==> config.mk <==
export PLATFORM = ihp-sg13g2
export DESIGN_NAME = mem_arbiter
export DESIGN_NICKNAME = d
export VERILOG_FILES = /design/src/rtl/mem_arbiter.sv
export SDC_FILE = /design/constraint.sdc
export NUM_CORES = 1
export LEC_CHECK = 0
export BUFFER_PORTS_ARGS = -buffer_cell sg13g2_buf_2
export CAP_MARGIN = 10
export CORE_ASPECT_RATIO = 0.9
export CORE_MARGIN = 20
export CORE_UTILIZATION = 48
export CTS_CLUSTER_SIZE = 6
export DETAILED_ROUTE_END_ITERATION = 16
export PLACE_DENSITY = 0.83
export SLEW_MARGIN = 20
export SYNTH_ARGS = -nofsm -noshare
export SYNTH_HDL_FRONTEND = slang
export SYNTH_SLANG_ARGS = --single-unit
==> constraint.sdc <==
create_clock -name clk -period 1.03 [get_ports clk]
set_input_delay 0.206 -clock clk [delete_from_list [all_inputs] [get_ports clk]]
set_output_delay 0.206 -clock clk [all_outputs]
set_load 0.01 [all_outputs]
==> src/rtl/mem_arbiter.sv <==
// Two-port arbiter sharing one single-cycle memory between instruction fetch
// and data load/store, with starvation-bounded fetch priority.
module mem_arbiter #(
  parameter int unsigned STARVE_MAX = 3
) (
  input  logic        clk,
  input  logic        rst_n,
  input  logic        if_req_i,
  input  logic [31:0] if_addr_i,
  output logic [31:0] if_rdata_o,
  output logic        if_ack_o,
  input  logic        d_req_i,
  input  logic        d_we_i,
  input  logic [31:0] d_addr_i,
  input  logic [31:0] d_wdata_i,
  input  logic [1:0]  d_size_i,
  input  logic        d_sign_i,
  output logic [31:0] d_rdata_o,
  output logic        d_ack_o,
  output logic        d_err_o,
  output logic [31:0] mem_addr_o,
  output logic [31:0] mem_wdata_o,
  output logic        mem_read_o,
  output logic        mem_write_o,
  output logic        mem_sign_o,
  output logic [3:0]  mem_be_o,
  input  logic [31:0] mem_rdata_i
);

  localparam int unsigned AW  = 32;
  localparam int unsigned DW  = 32;
  localparam int unsigned BEW = 4;
  localparam int unsigned CW  = 2;
  localparam logic [CW-1:0] STARVE_LIM = CW'(STARVE_MAX);

  typedef enum logic [1:0] {
    IDLE  = 2'd0,
    D_ACC = 2'd1,
    I_ACC = 2'd2,
    DONE  = 2'd3
  } state_e;

  state_e          state_q,     state_d;
  logic [CW-1:0]   starve_q,    starve_d;
  logic [DW-1:0]   if_rdata_q,  if_rdata_d;
  logic [DW-1:0]   d_rdata_q,   d_rdata_d;
  logic            if_ack_q,    if_ack_d;
  logic            d_ack_q,     d_ack_d;
  logic            d_err_q,     d_err_d;
  logic [AW-1:0]   mem_addr_q,  mem_addr_d;
  logic [DW-1:0]   mem_wdata_q, mem_wdata_d;
  logic            mem_read_q,  mem_read_d;
  logic            mem_write_q, mem_write_d;
  logic            mem_sign_q,  mem_sign_d;
  logic [BEW-1:0]  mem_be_q,    mem_be_d;

  logic            is_byte_c;
  logic            is_half_c;
  logic            is_word_c;
  logic            misal_c;
  logic [BEW-1:0]  be_c;
  logic            starved_c;
  logic            grant_i_c;
  logic            grant_d_c;
  logic            unused_addr_bits;

  // Fetch words are always aligned, so the low fetch address bits are dropped.
  assign unused_addr_bits = ^if_addr_i[1:0];

  // Data access size, alignment and lane decode.
  always_comb begin
    is_byte_c = (d_size_i == 2'b00);
    is_half_c = (d_size_i == 2'b01);
    is_word_c = d_size_i[1];
    misal_c   = (is_half_c & d_addr_i[0]) | (is_word_c & (d_addr_i[1:0] != 2'b00));
    be_c      = 4'b1111;
    if (is_byte_c) begin
      be_c = 4'b0001 << d_addr_i[1:0];
    end else if (is_half_c) begin
      be_c = d_addr_i[1] ? 4'b1100 : 4'b0011;
    end
  end

  // Data normally wins; a fetch that has lost STARVE_MAX times in a row wins.
  always_comb begin
    starved_c = (starve_q == STARVE_LIM);
    grant_i_c = if_req_i & (~d_req_i | starved_c);
    grant_d_c = d_req_i & ~grant_i_c;
  end

  always_comb begin
    state_d     = state_q;
    starve_d    = starve_q;
    if_rdata_d  = if_rdata_q;
    d_rdata_d   = d_rdata_q;
    if_ack_d    = 1'b0;
    d_ack_d     = 1'b0;
    d_err_d     = 1'b0;
    mem_addr_d  = '0;
    mem_wdata_d = '0;
    mem_read_d  = 1'b0;
    mem_write_d = 1'b0;
    mem_sign_d  = 1'b0;
    mem_be_d    = '0;

    case (state_q)
      IDLE: begin
        if (grant_d_c) begin
          state_d     = D_ACC;
          mem_addr_d  = d_addr_i;
          mem_wdata_d = d_wdata_i;
          mem_sign_d  = d_sign_i;
          mem_read_d  = ~d_we_i & ~misal_c;
          mem_write_d = d_we_i & ~misal_c;
          mem_be_d    = misal_c ? '0 : be_c;
          if (if_req_i && (starve_q != {CW{1'b1}})) begin
            starve_d = starve_q + CW'(1);
          end
        end else if (grant_i_c) begin
          state_d    = I_ACC;
          mem_addr_d = {if_addr_i[AW-1:2], 2'b00};
          mem_read_d = 1'b1;
          mem_be_d   = '1;
          starve_d   = '0;
        end
      end
      D_ACC: begin
        state_d = DONE;
        d_ack_d = 1'b1;
        d_err_d = misal_c;
        if (misal_c) begin
          d_rdata_d = '0;
        end else if (!d_we_i) begin
          d_rdata_d = mem_rdata_i;
        end
      end
      I_ACC: begin
        state_d    = DONE;
        if_ack_d   = 1'b1;
        if_rdata_d = mem_rdata_i;
      end
      DONE: begin
        state_d = IDLE;
      end
      default: begin
        state_d = IDLE;
      end
    endcase
  end

  always_ff @(posedge clk) begin
    if (!rst_n) begin
      state_q     <= IDLE;
      starve_q    <= '0;
      if_rdata_q  <= '0;
      d_rdata_q   <= '0;
      if_ack_q    <= 1'b0;
      d_ack_q     <= 1'b0;
      d_err_q     <= 1'b0;
      mem_addr_q  <= '0;
      mem_wdata_q <= '0;
      mem_read_q  <= 1'b0;
      mem_write_q <= 1'b0;
      mem_sign_q  <= 1'b0;
      mem_be_q    <= '0;
    end else begin
      state_q     <= state_d;
      starve_q    <= starve_d;
      if_rdata_q  <= if_rdata_d;
      d_rdata_q   <= d_rdata_d;
      if_ack_q    <= if_ack_d;
      d_ack_q     <= d_ack_d;
      d_err_q     <= d_err_d;
      mem_addr_q  <= mem_addr_d;
      mem_wdata_q <= mem_wdata_d;
      mem_read_q  <= mem_read_d;
      mem_write_q <= mem_write_d;
      mem_sign_q  <= mem_sign_d;
      mem_be_q    <= mem_be_d;
    end
  end

  assign if_rdata_o  = if_rdata_q;
  assign if_ack_o    = if_ack_q;
  assign d_rdata_o   = d_rdata_q;
  assign d_ack_o     = d_ack_q;
  assign d_err_o     = d_err_q;
  assign mem_addr_o  = mem_addr_q;
  assign mem_wdata_o = mem_wdata_q;
  assign mem_read_o  = mem_read_q;
  // A store is never presented to memory while reset is asserted.
  assign mem_write_o = mem_write_q & rst_n;
  assign mem_sign_o  = mem_sign_q;
  assign mem_be_o    = mem_be_q;

endmodule
==> flow_summary_export.csv, run 1 <==
group,metric,value,unit
yosys,yosysUniqueCellTypes,25,
drt,final_antenna_net_count,0,
clock_network,cts_tree,"built",
global_route,grt_usage,11.51,%
setup_path,start_kind,"flip-flop",
finish,nNetsFinal,1229,
global_route,grt_pass1_wl,45700,um
timing,worstMarginPinSlew,0.1908,ns
finish,final_cells,1105,
clock_network,insertion_delay,0.38,ns
floorplan,row_count,36,
yosys,synth_area,10740,sq um
floorplan,ios,274,
placed_design,pre_cts_slack,-0.1559,ns
yosys,synthCells,525,
timing,rsz0062_at_grt,"false",
power,p_leak,431.8,nW
timing,whs,0.01322,ns
clock_network,htree_levels,5,
floorplan,die_w,197.7,um
setup_path,slowest_stage,"and4_2",
drt,vias,5777,
setup_path,crit_type,"reg2reg",
yosys,synth_top_area_share,64.75,%
placed_design,numPortBuffers,271,
finish,n_antenna_cell,0,
floorplan,core-area,21420,sq um
job,cap_viol_max_count,0,
power,p_total,15.87,mW
timing,drv_fanout,1,
global_route,grt.overflow.total,0,
worst_hold_path,min_path_cells,3,
setup_path,cp.buffers_inverters,2,
power,peakVddDrop,13.63,mV
placed_design,hpwl,21390,um
timing,max_freq,993.1,MHz
floorplan,tap_cells,0,
worst_hold_path,hold_path_class,"in2reg",
clock_network,cts.sinks,142,
placed_design,place.gp.congestion,0.5883,
clock_network,cts_made_buffers,49,
timing,setup_viol_count_final,0,
drt,drt-initial-drc-count,360,
clock_network,clockRootBuffer,"buf_8",
setup_path,cp.arrival,1.25,ns
setup_path,crit_path_cell_trace,"nor2b_2 > and4_2 > buf_8 > buf_8 > nand3_1 > o21ai_1",
placed_design,dpl.cell_count,980,
drt,drc_errors,0,
drt,avgViaCountPerCell,5.228,
setup_path,cp_top_family,"simple AND/OR/NAND/NOR gates",
setup_path,end_kind,"flip-flop",
timing,fin_skew,0.01581,ns
status,failed_checks,"max-fanout violations",
power,power.density,923.1,nW/um^2
finish,drive_above_1_share,33.30,%
global_route,grt_pass1_vias,5733,
timing,slew_violations,0,
clock_network,cts_buffer_depth,3,
drt,drt_wl_total,32130,um
setup_path,max_stage_delay,0.22,ns
setup_path,worst_ep_required_time,1.27,ns
yosys,synth_top_area_cell,"dfrbpq_1",
yosys,synth_warnings,1,
global_route,antenna_found_initial,0,
global_route,grt_max_degree,17,
floorplan,dieHeight,181.9,um
floorplan,start_util,50.14,%
yosys,synth_seq_area_share,64.75,%
timing,min_period,1.007,ns
status,outcome,"finished with violations",
yosys,avgSynthCellArea,20.46,sq um
yosys,synth-seq-cells,142,
yosys,synth.area.top_cells,"dfrbpq_1 65%, and2_1 6.0%, mux2_1 5.6%",
timing,fin_setup_tns,0,ns
finish,area_growth,60.04,%
timing,maxSlewHeadroom,92.39,%
floorplan,die_area,35970,sq um
setup_path,r2r_cells,6,
timing,setup_ws,0.02304,ns
drt,avgRoutedWirePerCell,29.08,um
setup_path,cpMostUsedCell,"buf_8",
timing,fin_crit_sh,97.76,%
drt,drt_first_pass_iters,4,
finish,fillCellCount,764,
clock_network,clkSlewWorstSetupHoldPaths,0.03,ns
setup_path,critical_path_depth,6,
setup_path,critPathMaxFanout,8,
timing,hold_viol_final,0,
==> cells in the mapped netlist <==
library cell	count
nand3_1	65
nand2b_1	1
buf_8	11
and4_1	1
a21oi_1	37
nor2_1	2
mux2_1	33
nor2b_1	8
buf_2	12
and2_1	71
dfrbpq_1	142
nor3_1	3
tiehi	1
xor2_1	1
inv_1	5
nand4_1	1
a22oi_1	2
or3_1	1
nor4_1	1
nor2_2	2
buf_4	1
o21ai_1	36
a21o_1	1
nand2_1	68
buf_1	19
==> per-layer routing <==
layer	GRT usage, %	wire length, um
Metal5	0	33
Metal4	0.2458	750
Metal3	15.23	12040
Metal2	32.58	19300
==> placed cells by master (no fill, tap or decap), types with 2 or more instances in the layout <==
cell           netlist  final
dlygate4sd3_1        0     56
o21ai_1             36     36
buf_2               12    291
a21oi_1             37     35
and2_1              71     70
buf_1               19     55
buf_16               0     16
a21oi_2              0      2
dfrbpq_1           142    141
nor2b_1              8      6
nor3_1               3      3
buf_8               11     48
tiehi                1    142
nand3_1             65     65
mux2_1              33     33
nor2b_2              0      2
nand2_2              0      2
nor2_1               2      2
inv_1                5     19
nor2_2               2      2
a22oi_1              2      2
buf_4                1      2
nand2_1             68     66
==> power breakdown <==
part | switching [mW] | internal, mW
clock network | 2.04 | 4.64
registers | 0.0699 | 7.79
logic | 0.630 | 0.700
total | 2.74 | 13.1
==> repair_timing <==
action | in CTS | in global routing
setup endpoints to repair | 7 | 93
pin swaps | 1 | 8
setup buffers | 0 | 6
endpoints found under the hold margin | 48 | 8
resized for setup | 2 | 19
hold buffers | 48 | 8
==> registers in the layout, indices dropped and copies added (netlist names) <==
register and count:
d_err_o 1, mem_wdata_o 32, mem_be_o 4, mem_read_o 1, d_ack_o 1, mem_sign_o 1
state_q 2, if_ack_o 1, d_rdata_o 32, mem_write_q 1, if_rdata_o 32, mem_addr_o 32
starve_q 2
==> metrics by stage <==
step | instance area (sq um) | utilization (%)
6_report | 17190 | 80.25
5_1_grt | 17190 | 80.25
4_1_cts | 16910 | 78.93
3_5_place_dp | 14540 | 67.84
3_3_place_gp | 14540 | 67.84
2_1_floorplan | 11770 | -
==> logic make-up (layout without fill, tap and decap cells) <==
family / count (synthesis) / in the layout / share of synthesized area, %
flops: 142 / 142 / 64.75
xor+xnor: 1 / 1 / 0.1351
buf+inv: 48 / 487 / 5.101
other cells: 1 / 142 / 0.06756
mux: 33 / 33 / 5.573
simple gates: 224 / 224 / 17.89
compound gates: 76 / 76 / 6.485
==> worst min-delay path, cell delays in order <==
cell	delay, ns
buf_2	0.06
nand2_1	0.03
a21oi_1	0.05
==> final timing paths <==
kind | end | from | slack (ns)
max | d_rdata_o[21] | state_q[0] | 0.02
min reg2reg | d_rdata_o[11] | d_rdata_o[11] | 0.29
min | mem_addr_o[25] | if_addr_i[25] | 0.01
max reg2reg | d_rdata_o[21] | state_q[0] | 0.02
==> cell type report <==
cell class / count / area [sq um] / area share, %
Clock inverter: 14 / 76.20 / 0.4432
Clock buffer: 49 / 1504 / 8.748
Tie cell: 142 / 1031 / 5.994
Sequential cell: 142 / 6958 / 40.47
Multi-Input combinational cell: 334 / 3260 / 18.96
Inverter: 5 / 27.22 / 0.1583
Timing Repair Buffer: 419 / 4336 / 25.22
(Power assumes the default switching activity.)
==> run 2, diff against run 1 <==
--- a/config.mk
+++ b/config.mk
@@ -5,6 +5,7 @@
 export SDC_FILE = /design/constraint.sdc
 export NUM_CORES = 1
 export LEC_CHECK = 0
+export ABC_AREA = 1
 export BUFFER_PORTS_ARGS = -buffer_cell sg13g2_buf_2
 export CAP_MARGIN = 10
 export CORE_ASPECT_RATIO = 0.9
@@ -12,7 +13,7 @@
 export CORE_UTILIZATION = 48
 export CTS_CLUSTER_SIZE = 6
 export DETAILED_ROUTE_END_ITERATION = 16
-export PLACE_DENSITY = 0.83
+export PLACE_DENSITY = 0.82
 export SLEW_MARGIN = 20
 export SYNTH_ARGS = -nofsm -noshare
 export SYNTH_HDL_FRONTEND = slang
==> flow_summary_export.csv, run 2 <==
group,metric,value,unit
floorplan,die_area,37730,sq um
setup_path,max_stage_delay,0.20,ns
setup_path,critPathMaxFanout,8,
finish,final_common_cell,"buf_2",
timing,setup_ws,0.06333,ns
timing,fin_skew,0.007569,ns
yosys,synth_seq_area_share,60.95,%
drt,metal4_wirelength,1205,um
placed_design,place.gp.congestion,0.6065,
global_route,grt_pass1_wl,45040,um
floorplan,tap_cells,0,
yosys,synth.most_common_cell,"dfrbpq_1",
floorplan,die_w,202.6,um
global_route,grt_max_degree,17,
job,cap_viol_max_count,0,
setup_path,slowest_stage,"dfrbpq_2",
timing,fin_crit_sh,93.85,%
yosys,avgSynthCellArea,18.15,sq um
finish,layout_common_cells,"288 x buf_2, 142 x tiehi, 140 x dfrbpq_1",
timing,hold_viol_final,0,
yosys,yosys-top-cells-count,"142 x dfrbpq_1, 72 x inv_1, 63 x nand2_2",
drt,final_antenna_net_count,0,
drt,drt_first_pass_iters,5,
finish,final_cells,1205,
placed_design,hpwl,22530,um
yosys,yosysUniqueCellTypes,21,
drt,drt_wl_total,30930,um
clock_network,cts_buffer_depth,3,
drt,vias,5777,
clock_network,cts_made_buffers,49,
power,p_leak,476.3,nW
finish,n_antenna_cell,0,
floorplan,dieHeight,186.3,um
finish,fillCellCount,867,
timing,fin_setup_tns,0,ns
setup_path,cpMostUsedCell,"buf_8",
setup_path,end_kind,"flip-flop",
status,failed_checks,"max-fanout violations",
setup_path,worst_ep_required_time,1.27,ns
clock_network,cts_tree,"built",
yosys,synth_warnings,1,
drt,avgViaCountPerCell,4.794,
drt,drt-initial-drc-count,272,
yosys,synth_top_area_share,60.95,%
finish,nNetsFinal,1329,
floorplan,start_util,50.30,%
finish,drive_above_1_share,40.41,%
setup_path,crit_type,"reg2reg",
placed_design,dpl.cell_count,1086,
drt,dr_wl_metal3,11900,um
floorplan,core-area,22690,sq um
global_route,grt.overflow.total,0,
timing,min_period,0.9667,ns
clock_network,htree_levels,5,
yosys,synth.area.top_cells,"dfrbpq_1 61%, nand2_2 6.0%, nor2b_2 4.8%",
clock_network,clkSlewWorstSetupHoldPaths,0.03,ns
setup_path,cp_top_family,"buffers and inverters",
global_route,grt_usage,10.81,%
timing,max_freq,1034,MHz
floorplan,ios,274,
timing,worstMarginPinSlew,0.2338,ns
setup_path,cp.arrival,1.20,ns
worst_hold_path,hold_path_class,"in2reg",
setup_path,start_kind,"flip-flop",
drt,drc_errors,0,
power,power.density,925.0,nW/um^2
timing,slew_violations,0,
clock_network,insertion_delay,0.37,ns
timing,drv_fanout,1,
global_route,grt_pass1_vias,5877,
clock_network,cts.sinks,142,
placed_design,placed_area,15350,sq um
drt,wl_metal2,17780,um
placed_design,pre_cts_slack,-0.06714,ns
timing,maxSlewHeadroom,90.68,%
finish,area_growth,56.72,%
placed_design,numPortBuffers,271,
drt,avgRoutedWirePerCell,25.67,um
power,peakVddDrop,8.927,mV
yosys,synthFlopType,"dfrbpq_1",
status,outcome,"finished with violations",
timing,setup_viol_count_final,0,
yosys,synthCells,629,
global_route,antenna_found_initial,0,
yosys,synth_top_area_cell,"dfrbpq_1",
finish,fin_area,17890,sq um
yosys,synth_area,11410,sq um
yosys,synth-seq-cells,142,
setup_path,cp.buffers_inverters,4,
floorplan,row_count,37,
setup_path,crit_path_cell_trace,"buf_1 > nor2_2 > buf_8 > buf_8 > buf_4 > o21ai_1 > a21oi_2",
clock_network,clockRootBuffer,"buf_8",
-- run 2: final timing paths --
check             cells after the start            start  slack [ns]        endpoint
hold reg to reg                       1       state_q[0]        0.29        if_ack_o
setup reg to reg                      7       state_q[0]        0.06  if_rdata_o[17]
hold / removal                        3  mem_rdata_i[16]        0.02  if_rdata_o[16]
setup / recovery                      7       state_q[0]        0.06  if_rdata_o[17]
-- run 2: layout make-up --
| type | instances | area (sq um) | area share, % |
|---|---|---|---|
| Sequential cell | 142 | 6960 | 38.91 |
| Timing Repair Buffer | 418 | 4384 | 24.51 |
| Multi-Input combinational cell | 364 | 3511 | 19.63 |
| Clock buffer | 49 | 1504 | 8.409 |
| Tie cell | 142 | 1031 | 5.761 |
| Inverter | 76 | 422.8 | 2.363 |
| Clock inverter | 14 | 76.20 | 0.4260 |
-- run 2: repair_timing --
item | CTS | global route
pin swaps | 1 | 2
setup buffers | 4 | 4
endpoints found under the hold margin | 47 | 2
endpoints found under the setup margin | 42 | 69
resized for setup | 6 | 13
hold buffers | 47 | 2
-- run 2: cell families (layout without fill, tap and decap cells) --
family	count (synthesis)	count (layout)	share of synthesized area, %
AND/OR/NAND/NOR	255	255	21.37
flip-flops	142	142	60.95
buffers and inverters	122	557	8.489
AO/OA/AOI/OAI	109	109	9.131
other	1	142	0.06359
-- run 2: power by group --
group          internal, mW  switching (mW)  total, mW
sequential             7.96           0.109       8.07
clock                  4.64            2.00       6.64
combinational         0.924           0.908       1.83
-- run 2: layer usage --
layer   vias up  track usage (%)  part of all wire, %
Metal1     3107                -                    -
Metal2     2503            29.82                   57
Metal4        7           0.5186                  3.9
Metal3      160            14.92                   38
Metal5        -                0                 0.15
-- run 2: tightest hold or removal path, delay by kind of cell --
family	cells	cell delay, ns
buffers and inverters	2	0.09
AO/OA/AOI/OAI	1	0.05
-- run 2: metrics by stage --
stage | utilization, % | power (mW) | hold slack [ns]
after CTS | 78.32 | 16.53 | 0.0006068
final | 78.83 | 16.55 | 0.02051
after global routing | 78.83 | 17.07 | 0.0008130
after global placement | 67.66 | 9.711 | 0.2777
after floorplan | - | 9.000 | 0.2664
after detailed placement | 67.66 | 9.759 | 0.2977
==> run 3, diff against run 2 <==
--- a/config.mk
+++ b/config.mk
@@ -14,6 +14,7 @@
 export CTS_CLUSTER_SIZE = 6
 export DETAILED_ROUTE_END_ITERATION = 16
 export PLACE_DENSITY = 0.82
+export REMOVE_ABC_BUFFERS = 1
 export SLEW_MARGIN = 20
 export SYNTH_ARGS = -nofsm -noshare
 export SYNTH_HDL_FRONTEND = slang
==> flow_summary_export.csv, run 3 (same netlist as run 2, synthesis figures left out) <==
group,metric,value,unit
drt,drc_errors,0,
status,failed_checks,"max-fanout violations",
worst_hold_path,hold_path_class,"in2reg",
power,power.density,932.1,nW/um^2
placed_design,place.gp.congestion,0.5808,
floorplan,die_w,202.6,um
setup_path,rr_startpoint,"state_q[1]",
clock_network,cts.sinks,142,
global_route,grt.overflow.total,0,
timing,max_freq,1006,MHz
setup_path,end_kind,"flip-flop",
placed_design,dpl.cell_count,1072,
setup_path,cp.arrival,1.23,ns
drt,drt_wl_total,31730,um
drt,avgViaCountPerCell,4.987,
floorplan,core-area,22690,sq um
drt,drt-initial-drc-count,373,
timing,setup_ws,0.03628,ns
finish,final_cells,1189,
worst_hold_path,hold_start,"mem_rdata_i[31]",
timing,slew_violations,0,
finish,final_common_cell,"buf_2",
finish,nNetsFinal,1313,
status,outcome,"finished with violations",
setup_path,crit_type,"reg2reg",
global_route,grt_pass1_wl,45760,um
placed_design,hpwl,23280,um
global_route,grt_max_degree,17,
clock_network,cts_made_buffers,49,
timing,fin_crit_sh,96.48,%
setup_path,slowest_stage,"dfrbpq_1",
drt,final_antenna_net_count,0,
finish,area_growth,56.08,%
setup_path,crit_path_cell_trace,"inv_1 > nor2_2 > buf_8 > buf_8 > buf_2 > o21ai_1 > a21oi_1",
setup_path,cpMostUsedCell,"buf_8",
floorplan,dieHeight,186.3,um
finish,fillCellCount,904,
timing,min_period,0.9937,ns
power,p_total,16.61,mW
drt,vias,5930,
timing,setup_viol_count_final,0,
drt,avgRoutedWirePerCell,26.68,um
floorplan,ios,274,
placed_design,pre_cts_slack,-0.2023,ns
floorplan,start_util,50.30,%
clock_network,cts_buffer_depth,3,
finish,fin_area,17820,sq um
setup_path,worst_ep_required_time,1.27,ns
timing,rsz0062_at_grt,"true",
placed_design,numPortBuffers,271,
setup_path,max_stage_delay,0.23,ns
setup_path,startpoint,"state_q[1]",
clock_network,htree_levels,5,
global_route,grt_usage,11.07,%
clock_network,clkSlewWorstSetupHoldPaths,0.03,ns
floorplan,tap_cells,0,
clock_network,clockRootBuffer,"buf_8",
global_route,grt_pass1_vias,5813,
setup_path,critPathMaxFanout,8,
timing,maxSlewHeadroom,90.19,%
timing,fin_setup_tns,0,ns
timing,worstMarginPinSlew,0.2461,ns
clock_network,insertion_delay,0.37,ns
power,p_leak,474.2,nW
finish,layout_common_cells,"287 x buf_2, 142 x tiehi, 140 x dfrbpq_1",
timing,hold_viol_final,0,
global_route,antenna_found_initial,0,
finish,final_core_util,78.51,%
floorplan,die_area,37730,sq um
finish,drive_above_1_share,41.21,%
job,cap_viol_max_count,0,
timing,whs,0.01501,ns
finish,n_antenna_cell,0,
drt,drt_first_pass_iters,5,
timing,drv_fanout,1,
floorplan,row_count,37,
placed_design,placed_area,15270,sq um
clock_network,cts_tree,"built",
timing,fin_skew,0.009590,ns
power,peakVddDrop,9.840,mV
setup_path,start_kind,"flip-flop",
==> run 3: report_power, final <==
part           internal, mW  switching [mW]
Combinational         0.924           0.909
Sequential             7.96           0.116
Clock                  4.64            2.05
==> run 3: timing repair <==
item | 4_1_cts | 5_1_grt
hold buffers | 48 | 2
setup buffers | 0 | 4
gates resized for setup | 5 | 18
setup endpoints to repair | 9 | 60
endpoints found under the hold margin | 48 | 2
pin swaps | 0 | 3
==> run 3: path summary, 6_finish.rpt <==
check                        end  slack, ns  cells past startpoint
setup / recovery   if_rdata_o[7]       0.04                      7
hold / removal    if_rdata_o[31]       0.02                      3
setup reg to reg   if_rdata_o[7]       0.04                      7
hold reg to reg      starve_q[1]       0.29                      2
==> run 3: cell type report <==
| type | instances | area, sq um | share of cell area, % |
|---|---|---|---|
| clock buffer | 49 | 1504 | 8.443 |
| tie | 142 | 1031 | 5.785 |
| clock inverter | 14 | 76.20 | 0.4277 |
| multi-input combinational | 364 | 3505 | 19.68 |
| timing repair buffer | 402 | 4318 | 24.24 |
| inverter | 76 | 420.9 | 2.363 |
| sequential | 142 | 6960 | 39.07 |
==> run 3: routing by layer <==
layer,global-route usage [%],wire [um]
Metal2,32.94,19480
Metal3,13.77,11150
Metal4,0.1930,1090
Metal5,0,9
==> run 3: worst max-delay path: cells and delay by family, from the launching register on <==
| family | cells | cell delay [ns] |
|---|---|---|
| DFF | 1 | 0.23 |
| buffers and inverters | 4 | 0.40 |
| and+or+nand+nor | 1 | 0.08 |
| AOI/OAI and AO/OA | 2 | 0.17 |
